File: src/rtl/tt_um_islam_ihfaz_serial_adder.sv
// Bit-serial 8-bit adder: operands arrive LSB first, one bit pair per valid cycle;
// the completed sum word and final carry are published when the eighth bit is consumed.
module tt_um_islam_ihfaz_serial_adder (
    input  logic       clk,
    input  logic       rst_n,
    input  logic       ena,
    input  logic [7:0] ui_in,
    input  logic [7:0] uio_in,
    output logic [7:0] uo_out,
    output logic [7:0] uio_out,
    output logic [7:0] uio_oe
);

    typedef enum logic [1:0] {
        IDLE  = 2'd0,
        ACCUM = 2'd1,
        DONE  = 2'd2
    } state_t;

    function automatic logic fa_sum(input logic a, input logic b, input logic c);
        return a ^ b ^ c;
    endfunction

    function automatic logic fa_carry(input logic a, input logic b, input logic c);
        return (a & b) | (a & c) | (b & c);
    endfunction

    state_t     state_q, state_d;
    logic [2:0] bit_cnt_q, bit_cnt_d;
    logic       carry_q, carry_d;
    logic [7:0] sr_q, sr_d;
    logic       sum_bit_q, sum_bit_d;
    logic       carry_out_q, carry_out_d;
    logic       word_done_q, word_done_d;
    logic [7:0] word_q, word_d;

    logic       a_bit_s, b_bit_s, bit_valid_s, clear_s;
    logic       carry_in_s, sum_s, maj_s;
    logic       unused_s;

    assign a_bit_s     = ui_in[0];
    assign b_bit_s     = ui_in[1];
    assign bit_valid_s = ui_in[2];
    assign clear_s     = ui_in[3];
    assign unused_s    = ^{ui_in[7:4], uio_in};

    // Only a word already in progress contributes its stored carry.
    assign carry_in_s = (state_q == ACCUM) ? carry_q : 1'b0;
    assign sum_s      = fa_sum(a_bit_s, b_bit_s, carry_in_s);
    assign maj_s      = fa_carry(a_bit_s, b_bit_s, carry_in_s);

    // Next-state and datapath update for one consumed bit, clear, or hold.
    always_comb begin
        state_d     = state_q;
        bit_cnt_d   = bit_cnt_q;
        carry_d     = carry_q;
        sr_d        = sr_q;
        sum_bit_d   = sum_bit_q;
        carry_out_d = carry_out_q;
        word_done_d = word_done_q;
        word_d      = word_q;
        if (ena) begin
            if (clear_s) begin
                state_d     = IDLE;
                bit_cnt_d   = 3'd0;
                carry_d     = 1'b0;
                sr_d        = 8'h00;
                word_done_d = 1'b0;
            end else if (bit_valid_s) begin
                sum_bit_d = sum_s;
                if (bit_cnt_q == 3'd7) begin
                    word_d      = {sum_s, sr_q[7:1]};
                    carry_out_d = maj_s;
                    word_done_d = 1'b1;
                    bit_cnt_d   = 3'd0;
                    carry_d     = 1'b0;
                    sr_d        = 8'h00;
                    state_d     = DONE;
                end else begin
                    sr_d        = {sum_s, sr_q[7:1]};
                    carry_d     = maj_s;
                    bit_cnt_d   = bit_cnt_q + 3'd1;
                    word_done_d = 1'b0;
                    state_d     = ACCUM;
                end
            end else begin
                word_done_d = 1'b0;
                case (state_q)
                    DONE:    state_d = IDLE;
                    ACCUM:   state_d = ACCUM;
                    IDLE:    state_d = IDLE;
                    default: state_d = IDLE;
                endcase
            end
        end else begin
            state_d = state_q;
        end
    end

    // State and output registers; reset clears everything including the published word.
    always_ff @(posedge clk or negedge rst_n) begin
        if (!rst_n) begin
            state_q     <= IDLE;
            bit_cnt_q   <= 3'd0;
            carry_q     <= 1'b0;
            sr_q        <= 8'h00;
            sum_bit_q   <= 1'b0;
            carry_out_q <= 1'b0;
            word_done_q <= 1'b0;
            word_q      <= 8'h00;
        end else begin
            state_q     <= state_d;
            bit_cnt_q   <= bit_cnt_d;
            carry_q     <= carry_d;
            sr_q        <= sr_d;
            sum_bit_q   <= sum_bit_d;
            carry_out_q <= carry_out_d;
            word_done_q <= word_done_d;
            word_q      <= word_d;
        end
    end

    assign uo_out  = {carry_q, bit_cnt_q, (state_q == ACCUM), word_done_q, carry_out_q, sum_bit_q};
    assign uio_out = word_q;
    assign uio_oe  = 8'hFF;

endmodule

File: config.mk
export PLATFORM = ihp-sg13g2
export DESIGN_NAME = tt_um_islam_ihfaz_serial_adder
export DESIGN_NICKNAME = d
export VERILOG_FILES = /design/src/rtl/tt_um_islam_ihfaz_serial_adder.sv
export SDC_FILE = /design/constraint.sdc
export NUM_CORES = 1
export LEC_CHECK = 0
export ABC_AREA = 1
export BUFFER_PORTS_ARGS = -buffer_cell sg13g2_buf_1
export CAP_MARGIN = 20
export CELL_PAD_IN_SITES_DETAIL_PLACEMENT = 0
export CELL_PAD_IN_SITES_GLOBAL_PLACEMENT = 1
export CORE_MARGIN = 24
export CORE_UTILIZATION = 40
export CTS_BUF_LIST = sg13g2_buf_8 sg13g2_buf_16
export DETAILED_ROUTE_END_ITERATION = 8
export PLACE_DENSITY = 0.88
export SKIP_CTS_REPAIR_TIMING = 1
export SLEW_MARGIN = 20
export SYNTH_ARGS = -nofsm -noshare
export SYNTH_HDL_FRONTEND = slang
export SYNTH_SLANG_ARGS = --single-unit
File: constraint.sdc
create_clock -name clk -period 1.9 [get_ports clk]
set_input_delay 0.095 -clock clk [delete_from_list [all_inputs] [get_ports clk]]
set_output_delay 0.095 -clock clk [all_outputs]
set_load 0.01 [all_outputs]
==> results of run 1 <==
[cells in the mapped netlist]
library cell	instances	area share [%]
inv_4	1	0.56
a21oi_2	1	0.74
xnor2_1	1	0.74
dfrbpq_1	23	58
buf_8	1	1.2
nor2_1	13	4.8
nor2b_1	1	0.46
inv_1	16	4.4
o21ai_1	8	3.7
buf_1	12	4.4
nand2_2	3	1.7
nand3_1	7	3.2
a22oi_1	1	0.55
nor2_2	4	2.2
a21oi_1	10	4.6
nand2_1	22	8.2
nand2b_1	1	0.46
tiehi	1	0.37
[sequential cells by signal, indices dropped and copies added (netlist names)]
| register | flops |
|---|---|
| bit_cnt_q | 3 |
| carry_out_q | 1 |
| carry_q | 1 |
| sr_q | 7 |
| state_q | 1 |
| sum_bit_q | 1 |
| uio_out | 8 |
| word_done_q | 1 |
[metal layers]
| metal | vias up | wire, µm | track usage [%] |
|---|---|---|---|
| Metal1 | 448 | - | - |
| Metal2 | 351 | 1990 | 10.3 |
| Metal3 | 10 | 1430 | 5.45 |
| Metal4 | 0 | 40 | 0 |
| Metal5 | - | 0 | 0 |
[how the worst min path moves through the flow]
| stage | from | endpoint | slack, ns | cells past startpoint |
|---|---|---|---|---|
| 2_1_floorplan | ena | word_done_q | 0.18 | 1 |
| 3_3_place_gp | sr_q[2] | sr_q[1] | 0.27 | 2 |
| 3_5_place_dp | sr_q[5] | sr_q[4] | 0.28 | 2 |
| 4_1_cts | ui_in[2] | state_q[0] | 0.15 | 3 |
| 5_1_grt | ui_in[2] | state_q[0] | 0.16 | 3 |
| 6_report | ui_in[2] | state_q[0] | 0.15 | 3 |
[critical path: stages (launching register included)]
cell	delay (ns)
dfrbpq_1	0.21
nand3_1	0.18
nor2_2	0.18
buf_1	0.20
nor2_1	0.07
a21oi_1	0.07
[logic make-up (layout without fill, tap and decap cells)]
group	after synthesis	after routing	synth area share (%)
xor gates and xnor gates	1	1	0.741
other	1	8	0.371
AOI/OAI and AO/OA	20	20	9.64
buffers and inverters	30	51	10.7
DFF	23	23	57.6
and+or+nand+nor	51	51	21.0
[layout make-up]
type	count	area share, %
clock inverters	1	0.245
clock buffers	5	5.30
tie cells	8	2.61
multi-input cells	72	27.7
flip-flops and latches	23	50.7
inverters	17	4.40
repair buffers	28	9.14
[power groups by stage]
stage,Clock [mW],Sequential (mW),Combinational [mW]
3_5_place_dp,0,0.855,0.203
6_report,0.312,0.850,0.196
4_1_cts,0.318,0.851,0.205
2_1_floorplan,0,0.868,0.0925
3_3_place_gp,0,0.850,0.197
5_1_grt,0.340,0.859,0.227
[per-stage QoR]
step	instance area (µm²)	instances	util (%)
floorplan	2010	133	-
global placement	2100	148	47.0
detailed placement	2100	148	47.0
CTS	2220	154	49.7
global route	2220	154	49.7
finish	2220	154	49.7
==> impl_results.md, run 1 <==
- Worst-Skew Late Latency: roughly 0.14 ns
- CP Class: reg2reg
- CP required: 1.92 ns
- Final Hold Slack: approximately 0.15 ns
- Synth Instances: approximately 130
- Multi-input gate area: around 620 µm²
- Max-fanout violation count: 0
- Reg clk slew, reported paths: 0.03 ns
- Nets@finish: about 170
- Setup violators final: 0
- Max-cap check violation count: 0
- Share of cells above drive strength 1: under 10%
- Final ANT Viol Nets: 0
- Minimum clock period: ~1.0 ns
- Status: complete, no violations
- CTS tree: built
- Worst setup endpoint: uio_out[2]
- Largest net degree at the start of global routing: 9
- Worst setup margin: roughly 0.86 ns
- CORE AREA: about 4500 µm²
- Switching Share: between 20% and 30%
- Flops & latches, synth: 23
- GPL Wtd Cong: approximately 0.48
- Initial Util: a little over two fifths
- PortBufs: 22
- Area growth syn-to-layout: 13.6%
- Drt drc: 0
- Flop pwr share: ~63%
- Die Ht: 118 µm
- CP endpoint kind: flip-flop
- Overall die area: between 10,000 and 15,000 µm²
- Leakage power: around 150 nW
- HP Class: in2reg
- Tapcell count: 0
- Clock share of power: 23.0%
- Post-Place Worst Slack: ~0.8 ns
- First-pass GRT wire length: ~5600 µm
- Most frequent cells in the layout: buf_1, dfrbpq_1, nand2_1
- Avg WL per Cell: 22.5 µm
- Initial antenna violation count: 0
- Tcrit/Tclk final: a little over half
- Count of different cell masters after synthesis: 18
- Via-to-Cell Ratio: between 5 and 6
- Skew final: 0.00317 ns
- CP arrival: 1.05 ns
- Power density cells: around 610 nW/µm²
- Comb pwr share: between 10 and 15%
- Int Pwr: ~1.1 mW
- Most common cell after layout, fill and taps aside: buf_1
- Hold Fails Final Rpt: 0
- Cts bufs inserted: 5
- GRT Residual Overflow: 0
- Seq/Total Area, Yosys: a little under three fifths
- DRT Pass-1 Iters: 4
- Internal reg-to-reg setup slack: about 0.86 ns
- Maximum clock rate: about 970 MHz
- H-tree Lvls: 2
- Syn Area/Cell: between 15 and 20 µm²
- Routed Wire Length: 3470 µm
- Reg2Reg Launch Point: bit_cnt_q[1]
- Worst-margin pin slew: approximately 0.22 ns
- Total power: 1.36 mW
- Synth warnings: 1
- Root Driver: buf_8
- RSZ-0062 raised after global routing: no
- Worst Setup SP: bit_cnt_q[1]
- Setup TNS: 0 ns
- HPWL Detailed: roughly 2800 µm
- Antenna diode count: 0
- Synth Cell Area: just under 2000 µm²
- Sinks on Clock Net: 23
- Via count: ~800
- Final Max Slew Viols: 0
- Worst rel slew slack: between 90% and 100%
- Reg-to-Reg End: uio_out[2]
- GRT Total Usage: approximately 3.8%
- Worst vdd ir: about 0.006 V
- NetSw: 0.277 mW
- FP Rows: 17
- Max Root-Sink Buffers: 2
- Register area: about 1100 µm²
- Fillers: approximately 270
- Vias in the first global route: 823
- DRT iter0 DRCs: 53
- R2R cell count: 5
- Max FO, Critical Path: 8
- Die W: around 120 µm
- Io pins: 43
- Nature of the critical path startpoint: flip-flop
No activity file was read; power rests on OpenSTA's default activity.
==> inputs of run 2 (changes only) <==
- CORE_UTILIZATION: 40 -> 38
- PLACE_DENSITY: 0.88 -> 0.85
- clock period: 1.9 -> 1.1 ns (I/O delays scaled with it)
==> impl_results.md, run 2 (synthesis gave the netlist of run 1 again) <==
- Die Ht: 120 µm (+1.5%)
- Via count: 824 (+1.9%)
- Final Max Slew Viols: 0 (unchanged)
- Leakage power: 168 nW (+13%)
- Via-to-Cell Ratio: 5.22 (-0.72%)
- CORE AREA: 4870 µm² (+8.8%)
- Setup TNS: 0 ns (unchanged)
- Tcrit/Tclk final: 83.9% (+29 points)
- Sinks on Clock Net: 23 (unchanged)
- Status: complete, no violations
- DRT iter0 DRCs: 33 (-38%)
- NetSw: 0.467 mW (+68%)
- Total power: 2.34 mW (+72%)
- Root Driver: buf_8
- Most common cell after layout, fill and taps aside: buf_1
- Worst-margin pin slew: 0.191 ns (-0.0324 ns)
- Clock share of power: 22.8% (-0.2 points)
- Nets@finish: 178 (+2.3%)
- RSZ-0062 raised after global routing: no
- HPWL Detailed: 2860 µm (+2.1%)
- PortBufs: 22 (unchanged)
- Share of cells above drive strength 1: 9.49% (+0.40 points)
- Die W: 120 µm (+1.5%)
- Overall die area: 14,300 µm² (+3.1%)
- CP endpoint kind: flip-flop
- Max FO, Critical Path: 8 (unchanged)
- CTS tree: built
- Io pins: 43 (unchanged)
- Minimum clock period: 0.923 ns (-0.112 ns)
- Flop pwr share: 62.8% (+0.2 points)
- CP required: 1.11 ns (-0.81 ns)
- Drt drc: 0 (unchanged)
- Setup violators final: 0 (unchanged)
- Vias in the first global route: 935 (+14%)
- CP arrival: 0.94 ns (-0.11 ns)
- Max-cap check violation count: 0 (unchanged)
- Power density cells: 1040 nW/µm² (+70%)
- Area growth syn-to-layout: 15.2%
- Internal reg-to-reg setup slack: 0.18 ns (-0.69 ns)
- CP Class: reg2reg
- Worst-Skew Late Latency: 0.14 ns (about the same)
- Fillers: 316 (+16%)
- Avg WL per Cell: 21.8 µm (-3.1%)
- Antenna diode count: 0 (unchanged)
- FP Rows: 18 (+1)
- Most frequent cells in the layout: buf_1, dfrbpq_1, nand2_1
- Worst vdd ir: 0.00785 V (+29%)
- Routed Wire Length: 3450 µm (-0.61%)
- GPL Wtd Cong: 0.516 (+6.6%)
- GRT Total Usage: 3.71% (-0.093 points)
- Max Root-Sink Buffers: 2 (unchanged)
- Skew final: 0.00104 ns (-0.00213 ns)
- Reg clk slew, reported paths: 0.03 ns (about the same)
- Worst rel slew slack: 92.4% (+1.3 points)
- Maximum clock rate: 1080 MHz (+12%)
- Nature of the critical path startpoint: flip-flop
- Max-fanout violation count: 0 (unchanged)
- Initial antenna violation count: 0 (unchanged)
- First-pass GRT wire length: 5790 µm (+3.1%)
- Comb pwr share: 14.5% (about the same)
- Final ANT Viol Nets: 0 (unchanged)
- GRT Residual Overflow: 0 (unchanged)
- Switching Share: 20.0% (-0.43 points)
- Max reg flops: 8 (unchanged)
- HP Class: in2reg
- Int Pwr: 1.87 mW (+73%)
- Largest net degree at the start of global routing: 9 (unchanged)
- Tapcell count: 0 (unchanged)
- H-tree Lvls: 2 (unchanged)
- Cts bufs inserted: 5 (unchanged)
- Initial Util: 40.2% (-3.5 points)
- Hold Fails Final Rpt: 0 (unchanged)
- DRT Pass-1 Iters: 4 (unchanged)
## run 2: power by group through the flow
stage	registers, mW	logic (mW)	clock network, mW
final	1.47	0.338	0.532
after global routing	1.48	0.396	0.574
after CTS	1.47	0.353	0.546
after detailed placement	1.48	0.350	0
after global placement	1.47	0.344	0
after floorplan	1.50	0.160	0
## run 2: critical path, cell delays in order, from the launching register on
cell      delay (ns)
dfrbpq_1        0.21
nand3_1         0.13
nor2_2          0.20
buf_1           0.15
nor2_1          0.04
a21oi_1         0.07
## run 2: final timing paths
check	from	end	depth (start not counted)
min in group asynchronous	rst_n	sr_q[4]	1
min	ui_in[2]	state_q[0]	3
min reg2reg	sr_q[2]	sr_q[1]	2
max	bit_cnt_q[1]	uio_out[1]	5
max in group asynchronous	rst_n	state_q[0]	2
max reg2reg	bit_cnt_q[1]	uio_out[1]	5
## run 2: area by class of cell
class,instances,area (µm²),area share [%]
multi-input cells,72,615,27.3
inverters,17,98.0,4.34
clock buffers,5,118,5.23
flip-flops and latches,23,1130,50.0
repair buffers,32,234,10.4
tie cells,8,58.1,2.57
clock inverters,1,5.44,0.241
## run 2: routing by layer
metal | vias to the layer above | GRT usage, % | wire [µm]
Metal1 | 461 | - | -
Metal2 | 359 | 8.99 | 1820
Metal3 | 4 | 6.16 | 1610
Metal4 | 0 | 0 | 14
Metal5 | - | 0 | 0
## run 2: stage by stage
step	std cells	setup WS, ns	hold slack, ns	utilization [%]	area, µm²
detailed placement	152	0.187	0.266	43.8	2130
finish	158	0.177	0.118	46.3	2260
global placement	152	0.207	0.259	43.8	2130
floorplan	133	0.262	0.137	-	2010
CTS	158	0.177	0.116	46.3	2260
global route	158	0.0969	0.148	46.3	2260
